**src/rtl/vend_pkg.sv**
```systemverilog
// vend_pkg: coin encodings, coin values, FSM states and coin value lookup for the vending controller
package vend_pkg;
  localparam logic [1:0] COIN_5 = 2'd0, COIN_10 = 2'd1, COIN_25 = 2'd2, COIN_BAD = 2'd3;
  localparam int VAL_5 = 5, VAL_10 = 10, VAL_25 = 25;
  typedef enum logic [1:0] {IDLE, CREDIT, VEND, CHANGE} state_t;
  function automatic logic [7:0] coin_value(input logic [1:0] t);
    return t == COIN_5 ? 8'(VAL_5) : t == COIN_10 ? 8'(VAL_10) : t == COIN_25 ? 8'(VAL_25) : 8'd0;
  endfunction
endpackage

```
**src/rtl/vend_if.sv**
```systemverilog
// vend_if: coin/keypad strobes in, credit/dispense/change actuator outputs; master drives strobes, slave is the controller
interface vend_if #(parameter int CREDIT_W = 8);
  logic coin_valid;
  logic [1:0] coin_type;
  logic sel_valid;
  logic [1:0] sel_item;
  logic cancel;
  logic [CREDIT_W-1:0] credit;
  logic coin_reject;
  logic sel_denied;
  logic dispense;
  logic [1:0] dispense_item;
  logic change_valid;
  logic [1:0] change_coin;
  logic busy;
  modport master(
    output coin_valid, coin_type, sel_valid, sel_item, cancel,
    input credit, coin_reject, sel_denied, dispense, dispense_item, change_valid, change_coin, busy
  );
  modport slave(
    input coin_valid, coin_type, sel_valid, sel_item, cancel,
    output credit, coin_reject, sel_denied, dispense, dispense_item, change_valid, change_coin, busy
  );
endinterface

```
**src/rtl/vend_change_sel.sv**
```systemverilog
// vend_change_sel: greedy change picker; credit in, largest coin type <= credit and its value out
module vend_change_sel import vend_pkg::*; #(
  parameter int CREDIT_W = 8
) (
  input  logic [CREDIT_W-1:0] credit,
  output logic [1:0]          coin,
  output logic [CREDIT_W-1:0] value
);
  assign coin = credit >= CREDIT_W'(VAL_25) ? COIN_25 : credit >= CREDIT_W'(VAL_10) ? COIN_10 : COIN_5;
  assign value = CREDIT_W'(coin_value(coin));
endmodule

```
**src/rtl/vend_ctrl.sv**
```systemverilog
// vend_ctrl: vending sequencer; clk, rst_n (async low), bus = coin/select/cancel strobes in, registered credit/pulse/change outputs
module vend_ctrl import vend_pkg::*; #(
  parameter int PRICE0     = 25,
  parameter int PRICE1     = 35,
  parameter int PRICE2     = 50,
  parameter int PRICE3     = 65,
  parameter int MAX_CREDIT = 100,
  parameter int CREDIT_W   = 8
) (
  input logic clk,
  input logic rst_n,
  vend_if.slave bus
);
  state_t state, state_n;
  logic [CREDIT_W-1:0] credit, credit_n, price, sum, chg_val;
  logic [1:0] chg_coin, item, item_n, coin, coin_n;
  logic rej, rej_n, den, den_n, disp, disp_n, chg, chg_n, busy, busy_n, give;
  vend_change_sel #(.CREDIT_W(CREDIT_W)) u_sel (.credit(credit), .coin(chg_coin), .value(chg_val));
  assign price = CREDIT_W'(bus.sel_item == 2'd0 ? PRICE0 : bus.sel_item == 2'd1 ? PRICE1 :
                           bus.sel_item == 2'd2 ? PRICE2 : PRICE3);
  assign sum = credit + CREDIT_W'(coin_value(bus.coin_type));
  always_comb begin
    state_n = state;
    credit_n = credit;
    rej_n = 1'b0;
    den_n = 1'b0;
    disp_n = 1'b0;
    item_n = 2'd0;
    chg_n = 1'b0;
    coin_n = 2'd0;
    give = 1'b0;
    case (state)
      IDLE, CREDIT: begin
        if (bus.cancel && state == CREDIT) begin
          give = 1'b1;
          rej_n = bus.coin_valid;
        end else if (bus.sel_valid) begin
          rej_n = bus.coin_valid;
          if (credit >= price) begin
            state_n = VEND;
            disp_n = 1'b1;
            item_n = bus.sel_item;
            credit_n = credit - price;
          end else den_n = 1'b1;
        end else if (bus.coin_valid) begin
          if (bus.coin_type == COIN_BAD || sum > CREDIT_W'(MAX_CREDIT)) rej_n = 1'b1;
          else begin
            credit_n = sum;
            state_n = CREDIT;
          end
        end
      end
      default: begin
        rej_n = bus.coin_valid;
        give = credit != '0;
        state_n = IDLE;
      end
    endcase
    // Payout starts on the entry edge so change_valid lines up with the first CHANGE cycle
    if (give) begin
      state_n = CHANGE;
      chg_n = 1'b1;
      coin_n = chg_coin;
      credit_n = credit - chg_val;
    end
  end
  assign busy_n = state_n == VEND || state_n == CHANGE;
  always_ff @(posedge clk or negedge rst_n)
    if (!rst_n) begin
      state <= IDLE;
      credit <= '0;
      rej <= 1'b0;
      den <= 1'b0;
      disp <= 1'b0;
      item <= 2'd0;
      chg <= 1'b0;
      coin <= 2'd0;
      busy <= 1'b0;
    end else begin
      state <= state_n;
      credit <= credit_n;
      rej <= rej_n;
      den <= den_n;
      disp <= disp_n;
      item <= item_n;
      chg <= chg_n;
      coin <= coin_n;
      busy <= busy_n;
    end
  assign bus.credit = credit;
  assign bus.coin_reject = rej;
  assign bus.sel_denied = den;
  assign bus.dispense = disp;
  assign bus.dispense_item = item;
  assign bus.change_valid = chg;
  assign bus.change_coin = coin;
  assign bus.busy = busy;
endmodule

```
**src/flat_wrapper.sv**
```systemverilog
// flat-port wrapper written by rule: the top's interface ports become plain ports
module vend_ctrl_flat import vend_pkg::*;
#(
  parameter int PRICE0     = 25,
  parameter int PRICE1     = 35,
  parameter int PRICE2     = 50,
  parameter int PRICE3     = 65,
  parameter int MAX_CREDIT = 100,
  parameter int CREDIT_W   = 8
)
  (clk, rst_n, bus_coin_valid, bus_coin_type, bus_sel_valid, bus_sel_item, bus_cancel, bus_credit, bus_coin_reject, bus_sel_denied, bus_dispense, bus_dispense_item, bus_change_valid, bus_change_coin, bus_busy);
  vend_if #(.CREDIT_W(CREDIT_W)) bus_i ();
  input logic clk;
  input logic rst_n;
  input wire logic [$bits(bus_i.coin_valid)-1:0] bus_coin_valid;
  input wire logic [$bits(bus_i.coin_type)-1:0] bus_coin_type;
  input wire logic [$bits(bus_i.sel_valid)-1:0] bus_sel_valid;
  input wire logic [$bits(bus_i.sel_item)-1:0] bus_sel_item;
  input wire logic [$bits(bus_i.cancel)-1:0] bus_cancel;
  output wire logic [$bits(bus_i.credit)-1:0] bus_credit;
  output wire logic [$bits(bus_i.coin_reject)-1:0] bus_coin_reject;
  output wire logic [$bits(bus_i.sel_denied)-1:0] bus_sel_denied;
  output wire logic [$bits(bus_i.dispense)-1:0] bus_dispense;
  output wire logic [$bits(bus_i.dispense_item)-1:0] bus_dispense_item;
  output wire logic [$bits(bus_i.change_valid)-1:0] bus_change_valid;
  output wire logic [$bits(bus_i.change_coin)-1:0] bus_change_coin;
  output wire logic [$bits(bus_i.busy)-1:0] bus_busy;
  assign bus_i.coin_valid = bus_coin_valid;
  assign bus_i.coin_type = bus_coin_type;
  assign bus_i.sel_valid = bus_sel_valid;
  assign bus_i.sel_item = bus_sel_item;
  assign bus_i.cancel = bus_cancel;
  assign bus_credit = bus_i.credit;
  assign bus_coin_reject = bus_i.coin_reject;
  assign bus_sel_denied = bus_i.sel_denied;
  assign bus_dispense = bus_i.dispense;
  assign bus_dispense_item = bus_i.dispense_item;
  assign bus_change_valid = bus_i.change_valid;
  assign bus_change_coin = bus_i.change_coin;
  assign bus_busy = bus_i.busy;
  vend_ctrl #(.PRICE0(PRICE0), .PRICE1(PRICE1), .PRICE2(PRICE2), .PRICE3(PRICE3), .MAX_CREDIT(MAX_CREDIT), .CREDIT_W(CREDIT_W)) u_core (.clk(clk), .rst_n(rst_n), .bus(bus_i));
endmodule
```
**config.mk**
```make
export PLATFORM = asap7
export DESIGN_NAME = vend_ctrl_flat
export DESIGN_NICKNAME = d
export VERILOG_FILES = /design/src/rtl/vend_pkg.sv /design/src/rtl/vend_if.sv /design/src/rtl/vend_change_sel.sv /design/src/rtl/vend_ctrl.sv /design/src/flat_wrapper.sv
export SDC_FILE = /design/constraint.sdc
export NUM_CORES = 1
export LEC_CHECK = 0
export BUFFER_PORTS_ARGS = -buffer_cell BUFx4_ASAP7_75t_R
export CAP_MARGIN = 20
export CORE_ASPECT_RATIO = 0.5
export CORE_MARGIN = 1.2
export CORE_UTILIZATION = 40
export CORNER = BC
export DETAILED_ROUTE_END_ITERATION = 12
export PLACE_DENSITY = 0.61
export SYNTH_ARGS = -nofsm -noshare
export SYNTH_HDL_FRONTEND = slang
export SYNTH_SLANG_ARGS = --single-unit
```
**constraint.sdc**
```tcl
# times in ps, capacitances in fF
create_clock -name clk -period 880 [get_ports clk]
set_input_delay 44 -clock clk [delete_from_list [all_inputs] [get_ports clk]]
set_output_delay 44 -clock clk [all_outputs]
set_load 1 [all_outputs]
```
### After elaboration in Yosys (flattened, before gate mapping)

Cells that the tools add are included.

| storage, ports and cells | value |
|---|---|
| bits in latches | 0 |
| memories | 0 |
| register bits | 19 |
| input bits | 9 |
| RAM bits | 0 |
| output and inout port bits | 17 |
| bits in read-only memories | 0 |

| operators by class | value |
|---|---|
| bitwise operators | 0 |
| $mul | 0 |
| eq/ne operators | 13 |
| magnitude comparators | 4 |
| reductions and logical operators | 12 |
| shifts and indexed selects | 0 |
| muxes and demuxes | 46 |
| div/mod/pow operators | 0 |
| $add $sub $neg | 3 |

Operator list:

| operator | number |
|---|---|
| $mux W8 | 11 |
| $mux W2 | 13 |
| $mux W5 | 4 |
| $mux W1 | 17 |
| $eq A2 B2 Y1 const B | 6 |
| $add A8 B8 Y8 | 1 |
| $eq A2 B1 Y1 const B | 4 |
| $ge A8 B4 Y1 const B | 1 |
| $ge A8 B5 Y1 const B | 1 |
| $ge A8 B8 Y1 | 1 |
| $gt A8 B7 Y1 const B | 1 |
| $logic_not A2 Y1 | 4 |
| $reduce_bool A8 Y1 | 1 |
| $sub A8 B5 Y8 | 1 |
| $sub A8 B8 Y8 | 1 |
| $mux W7 | 1 |
| $reduce_and A5 Y1 | 1 |
| $ne A3 B1 Y1 const B | 1 |
| $ne A3 B2 Y1 const B | 1 |
| $reduce_bool A3 Y1 | 1 |
| $logic_or A1 B1 Y1 | 2 |
| $ne A2 B1 Y1 const B | 1 |
| $reduce_bool A2 Y1 | 1 |
| $reduce_or A2 Y1 | 1 |
| $logic_and A1 B1 Y1 | 1 |

### Logic depth before layout (Yosys ltp)

Gate-level depths: netlist (run 1).

| depth | value |
|---|---|
| depth after elaboration | 15 |
| depth in mapped cells | 14 |
| mapped depth without buffers | 13 |

### By module

A second synthesis (run 1) with hierarchy kept.

| second synthesis, totals | value |
|---|---|
| cell total of the unflattened synthesis | 221 |
| area total of the unflattened synthesis | 27.017 um2 |

By module, submodules not included:

| module | instances | area an instance (um2) | seq. area each (um2) | cells each |
|---|---|---|---|---|
| vend_ctrl | 1 | 25.588 | 6.823 | 205 |
| vend_change_sel | 1 | 1.429 | 0.000 | 16 |

### Worst setup path before layout (run 1)

OpenSTA, ideal clock, no wires.

| timing | value |
|---|---|
| path type | reg2reg |
| from | reg u_core.credit[3], in the netlist u_core.bus.credit[3] |
| to | reg u_core.credit[5], in the netlist u_core.bus.credit[5] |
| path buffers | 2 |
| clock period less this slack | 324.1 ps |
| cell stages (with the launch flop) | 15 |
| arrival time | 308.9 ps |
| library setup time | 15.3 ps |
| slack | 555.9 ps |
| path through | DFFASRHQNx1 > BUFx3 > BUFx2 > OR3x1 > OAI21x1 > AO21x1 > NAND2x1 > FAx1 > NOR2x1 > AO21x1 > AOI21x1 > XNOR2x2 > OA22x2 > OA211x2 > AOI21x1 |

| between the ends | value |
|---|---|
| longest elaborated chain between the ends | 9 |

Ends and longest elaborated chain:

| element | RTL line | source |
|---|---|---|
| start, declared | vend_ctrl.sv:15 | `logic [CREDIT_W-1:0] credit, credit_n, price, sum, chg_val;` |
| start signal, assigned | vend_ctrl.sv:81 | `credit <= credit_n;` |
| $ge A8 B4 Y1 | vend_change_sel.sv:9 | `assign coin = credit >= CREDIT_W'(VAL_25) ? COIN_25 : credit >= CREDIT_W'(VAL_10) ? COIN_10 : COIN_5;` |
| $mux W1 | vend_change_sel.sv:9 |  |
| $mux W2 | vend_change_sel.sv:9 |  |
| $eq A2 B2 Y1 | vend_pkg.sv:7 | `return t == COIN_5 ? 8'(VAL_5) : t == COIN_10 ? 8'(VAL_10) : t == COIN_25 ? 8'(VAL_25) : 8'd0;` |
| $mux W5 (3 in a row) | vend_pkg.sv:7 |  |
| $sub A8 B5 Y8 | vend_ctrl.sv:64 | `credit_n = credit - chg_val;` |
| $mux W8 | vend_ctrl.sv:60 | `if (give) begin` |

Several ways; a longest one is shown, not always the timed one. The select of a mux whose other input is x is not followed.
A chain may end at the register's enable or synchronous reset.

### Worst setup path after layout (run 1)

Ends and elaborated chain as after synthesis.

==> impl_metrics.tcl, run 1 <==
set metrics [dict create \
    run_status "finished, final reports clean" \
    synth_area_per_cell_um2 0.127 \
    globalplace.congestion 0.572 \
    route.detailed.wl_per_inst_um 2.00 \
    clk_transition_reported_paths_ps 16 \
    die_width_um 14.4 \
    cts_root_buffer "BUFx4_ASAP7_75t_R" \
    post_route_cells_drive_above_1_share 0.374 \
    number_of_nets_in_the_layout 268 \
    detail_route.vias_per_cell 7.20 \
    max_freq_ghz 2.82 \
    clock_path_buffers 2 \
    globalRouteTotalUtil 0.0619 \
    cellPowerDensity_mw_per_mm2 1870 \
    synth.lib_cells_used.distinct 43 \
    port_buffers 25 \
    antenna_violating_nets_post_route 0 \
    slew_viol_final 0 \
    ys_dominant_reg_cell "DFFASRHQNx1_ASAP7_75t_R" \
    die_area_um2 121 \
    reg2regPathDepth 12 \
    fin_util 0.470 \
    worstHoldPathType "primary input to asynchronous set/reset pin" \
    via_count_of_the_first_global_routing_pass 1938 \
    clk-insertion-delay-late_ps 39 \
    post-cts-setup-buffer-count 0 \
    worst_ep_required_time_ps 906 \
    layout_commonest_cell "BUFx4_ASAP7_75t_R" \
    synthCells 226 \
    initialDrtViolationCount 48 \
    vdd.ir_drop.worst_mv 0.613 \
    cts.htree.levels 1 \
    critPathLaunchType "flop" \
    p_leak_nw 21.1 \
    count_of_synthesis_stage_warnings_from_yosys 1 \
    critical_path.startpoint "u_core.bus.credit[3]$_DFFE_PN0P_" \
    post-route-drc-count 0 \
    synth_top_cells_by_area "DFFASRHQNx1_ASAP7_75t_R, XNOR2x2_ASAP7_75t_R, AO21x1_ASAP7_75t_R, AOI21x1_ASAP7_75t_R, OA211x2_ASAP7_75t_R" \
    min_period_over_period 0.403 \
    syn2layout_area_growth_pct 10.8 \
    drt_pre_antenna_iters 4 \
    timing.max_slew.rel_slack 0.536 \
    numCtsBuffers 3 \
    seq_area_frac_synth 0.238 \
    postSynth.asyncResetShare 1.00 \
    critical_path_class "flop to flop" \
    grt_first_pass_wirelength_um 970 \
    timing.max_cap.violations 0 \
    largest_net_degree_at_the_start_of_global_routing 23 \
    worst_pin_slew_ps 148 \
    final_cell_mix "BUFx4_ASAP7_75t_R, INVx1_ASAP7_75t_R, AO21x1_ASAP7_75t_R, DFFASRHQNx1_ASAP7_75t_R, TIEHIx1_ASAP7_75t_R" \
    globalRoute.totalOverflow 0 \
    crit_path_cell_trace "OR3x1, OAI21x1, AO21x1, NAND2x1, FAx1, NOR2x1, AO21x1, AOI21x1, XNOR2x2, OA22x2, OA211x2, AOI21x1" \
    route.vias.total 2131 \
    route.final.wire_length_um 591 \
    fin_skew_ps 2.40 \
    postSynthRegisterBits 18 \
    final_hold_viol_count 0 \
    endpoint_kind "flop" \
    synth_area_um2 28.7 \
    placeableCoreArea_um2 67.7 \
    post_synthesis_cell_type_with_the_largest_combined_area "DFFASRHQNx1_ASAP7_75t_R" \
    clkSinkCount 18 \
    start_util 0.424 \
    finalWorstPathRequiredPeriod_ps 354 \
    path_max_fanout 22 \
    cts_repair_resize_count 0 \
    floorplan.die.height_um 8.39 \
    core_rows 21 \
    insertedDiodeCount 0 \
    cts-hold-fix-buffers 0 \
    grt_setup_unrepaired "false" \
    critical-path-slowest-cell "DFFASRHQNx1_ASAP7_75t_R" \
    ioPinCount 26 \
    dp.final_hpwl_um 459 \
    critical_path.max_stage_delay_ps 100 \
    finalSetupTns_ps 0 \
    cts_tree "done" \
    cp.arrival_ps 380 \
    worst_r2r_startpoint "u_core.bus.credit[3]$_DFFE_PN0P_" \
    portion_of_synthesized_cell_area_occupied_by_the_leading_cell_type 0.238 \
    setup-violations-final 0 \
]
through the flow:
step | cell area (um2) | cells | setup slack, ps | hold slack (ps) | power [mW]
after floorplan | 29.4 | 243 | 556 | 27.1 | 0.0344
after global placement | 31.3 | 292 | 535 | 50.2 | 0.0369
after detailed placement | 31.3 | 292 | 528 | 51.4 | 0.0370
after CTS | 31.8 | 296 | 527 | 9.03 | 0.0596
after global routing | 31.8 | 296 | 513 | 8.60 | 0.0614
final | 31.8 | 296 | 526 | 8.23 | 0.0594
kinds of logic (layout without fill, tap and decap cells):
| logic type | count (synthesis) | count (layout) | share of synthesized area |
|---|---|---|---|
| AO/OA/AOI/OAI | 76 | 76 | 0.312 |
| AND/OR/NAND/NOR | 58 | 58 | 0.191 |
| XOR/XNOR | 19 | 19 | 0.109 |
| buffers and inverters | 49 | 60 | 0.116 |
| other | 1 | 18 | 0.00152 |
| flip-flops | 18 | 18 | 0.238 |
| adder cells (fa/ha/maj) | 5 | 5 | 0.0330 |
state kept, by name, indices dropped and copies added (netlist names):
signal / cells
u_core.bus.dispense_item: 2
u_core.bus.coin_reject: 1
u_core.bus.change_coin: 2
u_core.state: 1
u_core.bus.dispense: 1
u_core.bus.change_valid: 1
u_core.bus.sel_denied: 1
u_core.bus.busy: 1
u_core.bus.credit: 8
power breakdown:
part / switching, mW / total (mW) / internal (mW)
Combinational: 0.00819 / 0.0154 / 0.00718
Sequential: 0.0000241 / 0.0211 / 0.0211
Clock: 0.00960 / 0.0229 / 0.0133
critical path: cells and delay by family (launching register included):
family / cells / cell delay [ps]
DFF: 1 / 100
and+or+nand+nor: 3 / 67
AOI/OAI and AO/OA: 7 / 115
adders and majority gates: 1 / 30
xor gates and xnor gates: 1 / 26
final timing paths:
| path | to | slack, ps |
|---|---|---|
| worst max-delay path | u_core.bus.credit[5]$_DFFE_PN0P_ | 526 |
| worst max register to register | u_core.bus.credit[5]$_DFFE_PN0P_ | 526 |
| worst min-delay path | u_core.bus.coin_reject$_DFF_PN0_ | 8 |
| max in group asynchronous | u_core.bus.credit[4]$_DFFE_PN0P_ | 861 |
| min in group clk | u_core.bus.coin_reject$_DFF_PN0_ | 25 |
| worst min register to register | u_core.state[0]$_DFF_PN0_ | 52 |
metal layers:
metal,wire length [um],global-route usage
M3,269,0.119
M7,0,0
M5,18,0.0134
M4,51,0.0106
M6,0,0
M2,250,0.158
synthesized netlist by cell type, types with 2 or more instances:
cell,number
OA31x2_ASAP7_75t_R,3
OAI21x1_ASAP7_75t_R,5
FAx1_ASAP7_75t_R,4
INVx1_ASAP7_75t_R,27
OR4x1_ASAP7_75t_R,2
NAND2x1_ASAP7_75t_R,8
AO32x1_ASAP7_75t_R,2
BUFx6f_ASAP7_75t_R,4
AND3x1_ASAP7_75t_R,8
AO221x1_ASAP7_75t_R,4
OR2x2_ASAP7_75t_R,3
DFFASRHQNx1_ASAP7_75t_R,18
XOR2x2_ASAP7_75t_R,3
OR3x1_ASAP7_75t_R,8
AOI21x1_ASAP7_75t_R,13
OA211x2_ASAP7_75t_R,13
AND2x2_ASAP7_75t_R,7
OA21x2_ASAP7_75t_R,12
AO211x2_ASAP7_75t_R,2
BUFx3_ASAP7_75t_R,5
AO21x1_ASAP7_75t_R,18
INVx3_ASAP7_75t_R,2
INVx2_ASAP7_75t_R,2
BUFx2_ASAP7_75t_R,7
AND4x1_ASAP7_75t_R,2
XNOR2x1_ASAP7_75t_R,4
XNOR2x2_ASAP7_75t_R,11
NOR2x1_ASAP7_75t_R,12
AND4x2_ASAP7_75t_R,3
area by class of cell:
cell class	count	area, um2
inverters	31	1.44
fillers	369	35.9
multi-input cells	158	18.5
repair buffers	25	2.55
tie cells	18	0.787
clock buffers	4	0.481
flip-flops and latches	18	6.82
well taps	42	1.22
No activity file was read; power rests on OpenSTA's default activity.
==> inputs of run 2 (changes only) <==
--- a/config.mk
+++ b/config.mk
@@ -5,6 +5,7 @@
 export SDC_FILE = /design/constraint.sdc
 export NUM_CORES = 1
 export LEC_CHECK = 0
+export ABC_AREA = 1
 export BUFFER_PORTS_ARGS = -buffer_cell BUFx4_ASAP7_75t_R
 export CAP_MARGIN = 20
 export CORE_ASPECT_RATIO = 0.5
@@ -12,7 +13,7 @@
 export CORE_UTILIZATION = 40
 export CORNER = BC
 export DETAILED_ROUTE_END_ITERATION = 12
-export PLACE_DENSITY = 0.61
+export PLACE_DENSITY = 0.63
 export SYNTH_ARGS = -nofsm -noshare
 export SYNTH_HDL_FRONTEND = slang
 export SYNTH_SLANG_ARGS = --single-unit
==> constraint.sdc (replaced) <==
# times in ps, capacitances in fF
create_clock -name clk -period 300 [get_ports clk]
set_input_delay 15 -clock clk [delete_from_list [all_inputs] [get_ports clk]]
set_output_delay 15 -clock clk [all_outputs]
set_load 1 [all_outputs]
==> run 2 against run 1 <==
Effect of this change: maximum frequency rose by 22%; worst hold slack got worse by 5.9 ps; via count rose by 7.3%; clock skew rose by 0.25 ps.
==> impl_metrics.tcl, run 2 <==
set metrics [dict create \
    p_leak_nw 22.4 \
    insertedDiodeCount 0 \
    post_route_cells_drive_above_1_share 0.343 \
    die_width_um 14.8 \
    cts_repair_resize_count 0 \
    finalWorstPathRequiredPeriod_ps 292 \
    ys_dominant_reg_cell "DFFASRHQNx1_ASAP7_75t_R" \
    globalplace.congestion 0.576 \
    numCtsBuffers 3 \
    globalRouteTotalUtil 0.0626 \
    initialDrtViolationCount 10 \
    placeableCoreArea_um2 73.5 \
    place.detailed.instances 347 \
    antenna_violating_nets_post_route 0 \
    power.switching_uw 520 \
    comb_power_share 0.804 \
    seq_area_frac_synth 0.220 \
    worst_ep_required_time_ps 326 \
    m4_length_um 52 \
    synth_top_cells_by_area "DFFASRHQNx1_ASAP7_75t_R, OAI21x1_ASAP7_75t_R, NAND2x1_ASAP7_75t_R, AOI21x1_ASAP7_75t_R, NOR2x1_ASAP7_75t_R" \
    portion_of_synthesized_cell_area_occupied_by_the_leading_cell_type 0.220 \
    finish.instance_area_um2 36.5 \
    largest_net_degree_at_the_start_of_global_routing 19 \
    start_util 0.421 \
    cts_root_buffer "BUFx4_ASAP7_75t_R" \
    vdd.ir_drop.worst_mv 6.90 \
    clk-insertion-delay-late_ps 39 \
    multi_input_gate_area_um2 20.7 \
    clockPowerShare 0.048 \
    count_of_synthesis_stage_warnings_from_yosys 1 \
    ioPinCount 26 \
    run_status "finished, final reports clean" \
    setup-violations-final 0 \
    max_freq_ghz 3.43 \
    min_period_over_period 0.972 \
    p_int_uw 548 \
    critPathLaunchType "flop" \
    fin_skew_ps 2.65 \
    core_rows 22 \
    route.vias.total 2286 \
    m3_usage 0.126 \
    cts.htree.levels 1 \
    path_max_fanout 8 \
    synth_area_um2 31.0 \
    endpoint_kind "flop" \
    detailed_place.area_um2 35.7 \
    finalSetupTns_ps 0 \
    m3_length_um 312 \
    post-route-drc-count 0 \
    syn2layout_area_growth_pct 17.9 \
    drt_pre_antenna_iters 2 \
    top_usage_layer "M2" \
    clock_path_buffers 2 \
    largest_register_ffs 8 \
    sequentialPowerShare 0.148 \
    route.final.wire_length_um 645 \
    worstHoldPathType "primary input to flop" \
    worst_hold_path.num_cells 2 \
    grt_setup_unrepaired "false" \
    die_area_um2 128 \
    grt_first_pass_wirelength_um 1040 \
    port_buffers 25 \
    floorplan.die.height_um 8.62 \
    ys_top_cells_by_count "INVx1_ASAP7_75t_R, OAI21x1_ASAP7_75t_R, NAND2x1_ASAP7_75t_R" \
    worst_pin_slew_ps 76.9 \
    routedLengthm2_um 266 \
    grt_util_m4 0.0127 \
    dp.final_hpwl_um 547 \
    synthCells 256 \
    synth_area_per_cell_um2 0.121 \
    timing.max_cap.violations 0 \
    synth.lib_cells_used.distinct 35 \
    timing.max_slew.rel_slack 0.760 \
    postSynthRegisterBits 18 \
    cts_tree "done" \
    post_synthesis_cell_type_with_the_largest_combined_area "DFFASRHQNx1_ASAP7_75t_R" \
    reg2regPathDepth 14 \
    slew_viol_final 0 \
    power.total_mw 1.07 \
    power.switching_fraction 0.487 \
    clk_transition_reported_paths_ps 16 \
    cellPowerDensity_mw_per_mm2 29200 \
    post_layout_nonfiller_instances 356 \
    via_count_of_the_first_global_routing_pass 2126 \
    n_fill_cell 434 \
    final_cell_mix "INVx1_ASAP7_75t_R, OAI21x1_ASAP7_75t_R, BUFx4_ASAP7_75t_R, NAND2x1_ASAP7_75t_R, NOR2x1_ASAP7_75t_R" \
    number_of_nets_in_the_layout 327 \
    postSynth.asyncResetShare 1.00 \
    clkSinkCount 18 \
    final_hold_viol_count 0 \
    detail_route.vias_per_cell 6.42 \
    seqCellArea_um2 6.82 \
    globalRoute.totalOverflow 0 \
    route.detailed.wl_per_inst_um 1.81 \
    critical_path_class "flop to flop" \
    cp.arrival_ps 318 \
    top_register "u_core.bus.credit" \
    global_route.usage.m2 0.150 \
]
run 2: routing by layer:
metal	vias to the layer above	part of all wire
M1	895	-
M2	1245	0.41
M3	128	0.48
M4	18	0.081
M5	0	0.020
M6	0	0
M7	-	0
run 2: what timing repair did:
| action | CTS | global route |
|---|---|---|
| hold buffers | 5 | 0 |
| hold endpoints to repair | 21 | 0 |
| setup buffers | 0 | 1 |
| endpoints found under the setup margin | 0 | 8 |
run 2: logic make-up (layout without fill, tap and decap cells):
logic type,Yosys count,in the layout,synth area share
simple gates,86,86,0.289
buf+inv,55,94,0.109
xor+xnor,15,15,0.0787
flops,18,18,0.220
other cells,1,18,0.00141
compound gates,77,77,0.275
fa+ha+maj,4,4,0.0264
run 2: path summary, 6_finish.rpt:
check	to	slack, ps	startpoint
worst max-delay path	u_core.bus.credit[1]$_DFFE_PN0P_	8	u_core.bus.credit[0]$_DFFE_PN0P_
worst min-delay path	u_core.bus.sel_denied$_DFF_PN0_	2	bus_sel_valid
worst max register to register	u_core.bus.credit[1]$_DFFE_PN0P_	8	u_core.bus.credit[0]$_DFFE_PN0P_
worst min register to register	u_core.bus.credit[4]$_DFFE_PN0P_	58	u_core.bus.credit[4]$_DFFE_PN0P_
max in group asynchronous	u_core.bus.change_coin[1]$_DFF_PN0_	277	rst_n
min in group asynchronous	u_core.bus.dispense_item[0]$_DFF_PN0_	9	rst_n
run 2: area by class of cell:
class,instances,share of cell area
multi-input cells,182,0.567
flip-flops and latches,18,0.187
repair buffers,44,0.115
inverters,47,0.0655
well taps,44,0.0351
tie cells,18,0.0216
clock buffers,3,0.00839
run 2: critical path, stage by stage, from the launching register on:
cell	delay, ps
DFFASRHQNx1_ASAP7_75t_R	53
INVx4_ASAP7_75t_R	9
AO21x1_ASAP7_75t_R	22
FAx1_ASAP7_75t_R	25
AND2x4_ASAP7_75t_R	22
AND3x1_ASAP7_75t_R	19
NOR2x1_ASAP7_75t_R	13
AOI21x1_ASAP7_75t_R	16
OAI21x1_ASAP7_75t_R	14
NAND2x2_ASAP7_75t_R	15
OAI21x1_ASAP7_75t_R	14
AOI21x1_ASAP7_75t_R	16
BUFx6f_ASAP7_75t_R	18
OAI21x1_ASAP7_75t_R	10
OAI21x1_ASAP7_75t_R	7
run 2: per-stage QoR:
stage	utilization	hold slack (ps)	worst slack, ps
2_1_floorplan	-	-1.90	8.48
3_3_place_gp	0.486	23.3	8.56
3_5_place_dp	0.486	23.4	3.66
4_1_cts	0.495	1.59	3.09
5_1_grt	0.497	1.53	1.06
6_report	0.497	2.28	8.34
run 2: power by group through the flow:
stage	combinational (mW)	sequential (mW)	clock, mW
after floorplan	0.729	0.153	0
after global routing	0.899	0.160	0.0552
after CTS	0.861	0.158	0.0518
after global placement	0.857	0.160	0
final	0.858	0.158	0.0514
after detailed placement	0.858	0.160	0
==> inputs of run 3 (changes only) <==
--- a/config.mk
+++ b/config.mk
@@ -13,7 +13,7 @@
 export CORE_UTILIZATION = 40
 export CORNER = BC
 export DETAILED_ROUTE_END_ITERATION = 12
-export PLACE_DENSITY = 0.63
+export PLACE_DENSITY = 0.61
 export SYNTH_ARGS = -nofsm -noshare
 export SYNTH_HDL_FRONTEND = slang
 export SYNTH_SLANG_ARGS = --single-unit
==> constraint.sdc (replaced) <==
# times in ps, capacitances in fF
create_clock -name clk -period 380 [get_ports clk]
set_input_delay 19 -clock clk [delete_from_list [all_inputs] [get_ports clk]]
set_output_delay 19 -clock clk [all_outputs]
set_load 1 [all_outputs]
==> run 3 against run 2 <==
Effect of this change: total power fell by 23%; worst hold slack got worse by 0.41 ps; largest power group unchanged; maximum frequency fell by 7.0%.
==> impl_metrics.tcl, run 3 (synthesis gave the netlist of run 2 again) <==
set metrics [dict create \
    globalplace.congestion 0.580 \
    endpoint_kind "flop" \
    clk_transition_reported_paths_ps 15 \
    timing.max_slew.rel_slack 0.748 \
    r2r_setup_slack_ps 66 \
    power.switching_fraction 0.497 \
    sequentialPowerShare 0.161 \
    clk-insertion-delay-late_ps 38 \
    initialDrtViolationCount 19 \
    run_status "finished, final reports clean" \
    post_route_cells_drive_above_1_share 0.317 \
    cp.arrival_ps 339 \
    power.total_uw 819 \
    detail_route.vias_per_cell 6.48 \
    slew_viol_final 0 \
    cts_repair_resize_count 0 \
    critPathBufInv 1 \
    start_util 0.421 \
    global_route.usage.m2 0.153 \
    worst_ep_required_time_ps 406 \
    die_width_um 14.8 \
    top_usage_layer "M2" \
    worst_pin_slew_ps 80.8 \
    critical_path_class "flop to flop" \
    grt_setup_unrepaired "false" \
    drt_pre_antenna_iters 3 \
    finalWorstPathRequiredPeriod_ps 314 \
    die_area_um2 128 \
    port_buffers 25 \
    cellPowerDensity_mw_per_mm2 23100 \
    max_freq_ghz 3.19 \
    crit_path_cell_trace "INVx4, AO21x1, FAx1, AND2x4, AND3x1, NOR2x1, AOI21x1, OAI21x1, NAND2x2, OAI21x1, AOI21x1, OAI21x1, OAI21x1" \
    p_leak_nw 21.4 \
    post-route-drc-count 0 \
    worstHoldPathType "primary input to flop" \
    path_max_fanout 8 \
    m3_usage 0.127 \
    power.switching_uw 407 \
    route.detailed.wl_per_inst_um 1.85 \
    route.final.wire_length_um 638 \
    finalSetupTns_ps 0 \
    fin_util 0.483 \
    numCtsBuffers 3 \
    critPathLaunchType "flop" \
    top_register "u_core.bus.credit" \
    final_hold_viol_count 0 \
    syn2layout_area_growth_pct 14.5 \
    holdWs_ps 1.87 \
    globalRouteTotalUtil 0.0631 \
    globalRoute.totalOverflow 0 \
    cts.htree.levels 1 \
    dp.final_hpwl_um 539 \
    critical_path.max_stage_delay_ps 57 \
    vdd.ir_drop.worst_mv 4.85 \
    ioPinCount 26 \
    grt_first_pass_wirelength_um 1050 \
    clockPowerShare 0.049 \
    p_int_uw 412 \
    grt_util_m4 0.0103 \
    final_cell_mix "INVx1_ASAP7_75t_R, OAI21x1_ASAP7_75t_R, BUFx4_ASAP7_75t_R, NAND2x1_ASAP7_75t_R, NOR2x1_ASAP7_75t_R" \
    min_period_over_period 0.826 \
    setup-violations-final 0 \
    cts_root_buffer "BUFx4_ASAP7_75t_R" \
    critical-path-top-cell-by-count "OAI21x1_ASAP7_75t_R" \
    comb_power_share 0.790 \
    core_rows 22 \
    clock_path_buffers 2 \
    cts_tree "done" \
    largest_register_ffs 8 \
    route.vias.total 2229 \
    fin_skew_ps 2.07 \
    antenna_violating_nets_post_route 0 \
    clkSinkCount 18 \
    insertedDiodeCount 0 \
    via_count_of_the_first_global_routing_pass 2094 \
    number_of_nets_in_the_layout 315 \
    critical-path-slowest-cell "DFFASRHQNx1_ASAP7_75t_R" \
    timing.max_cap.violations 0 \
    floorplan.die.height_um 8.62 \
    cpLargestDelayFamily "compound AO/OA/AOI/OAI gates" \
    largest_net_degree_at_the_start_of_global_routing 19 \
    placeableCoreArea_um2 73.5 \
]
==> run 3: cell count changes in the layout (fill, tap and decap cells not counted), sizes merged <==
| cell | previous run | this run |
|---|---|---|
| BUF | 47 | 35 |
==> run 3: power groups by stage <==
stage,Clock (mW),Sequential (mW),Combinational [mW]
after floorplan,0,0.121,0.575
after global placement,0,0.132,0.644
final,0.0402,0.131,0.647
after detailed placement,0,0.133,0.648
after global routing,0.0430,0.133,0.678
after CTS,0.0404,0.131,0.650
==> run 3: per-stage QoR <==
stage | setup WS [ps] | cells | cell area (um2)
6_report | 66.3 | 344 | 35.4
5_1_grt | 54.4 | 344 | 35.4
4_1_cts | 68.1 | 344 | 35.4
3_5_place_dp | 69.1 | 339 | 35.0
3_3_place_gp | 75.4 | 339 | 35.0
2_1_floorplan | 88.5 | 273 | 31.7
==> run 3: layout make-up <==
class                   instances  area (um2)
fillers                       437        38.0
flip-flops and latches         18        6.82
inverters                      47        2.39
tie cells                      18       0.787
multi-input cells             182        20.7
repair buffers                 32        3.13
clock buffers                   3       0.306
well taps                      44        1.28
==> run 3: final timing paths <==
path | end | cells past startpoint | start
max | u_core.bus.credit[2]$_DFFE_PN0P_ | 13 | u_core.bus.credit[0]$_DFFE_PN0P_
min | u_core.bus.coin_reject$_DFF_PN0_ | 3 | bus_coin_valid
max reg2reg | u_core.bus.credit[2]$_DFFE_PN0P_ | 13 | u_core.bus.credit[0]$_DFFE_PN0P_
min reg2reg | u_core.bus.credit[3]$_DFFE_PN0P_ | 3 | u_core.bus.credit[3]$_DFFE_PN0P_
max in group asynchronous | u_core.bus.change_coin[0]$_DFF_PN0_ | 3 | rst_n
min in group asynchronous | u_core.bus.dispense_item[0]$_DFF_PN0_ | 3 | rst_n
==> run 3: what timing repair did <==
action                     4_1_cts  5_1_grt
hold buffers                     2        0
setup endpoints to repair        0        0
setup buffers                    0        0
hold endpoints to repair        18        0
==> run 3: tightest hold or removal path, cell delays in order <==
cell	delay [ps]
BUFx4_ASAP7_75t_R	16
INVx1_ASAP7_75t_R	8
NOR2x1_ASAP7_75t_R	9
==> run 3: layer usage <==
metal,routed length (um),share of wire
M2,264,0.41
M6,0,0
M5,16,0.025
M3,310,0.49
M4,47,0.074
M7,0,0
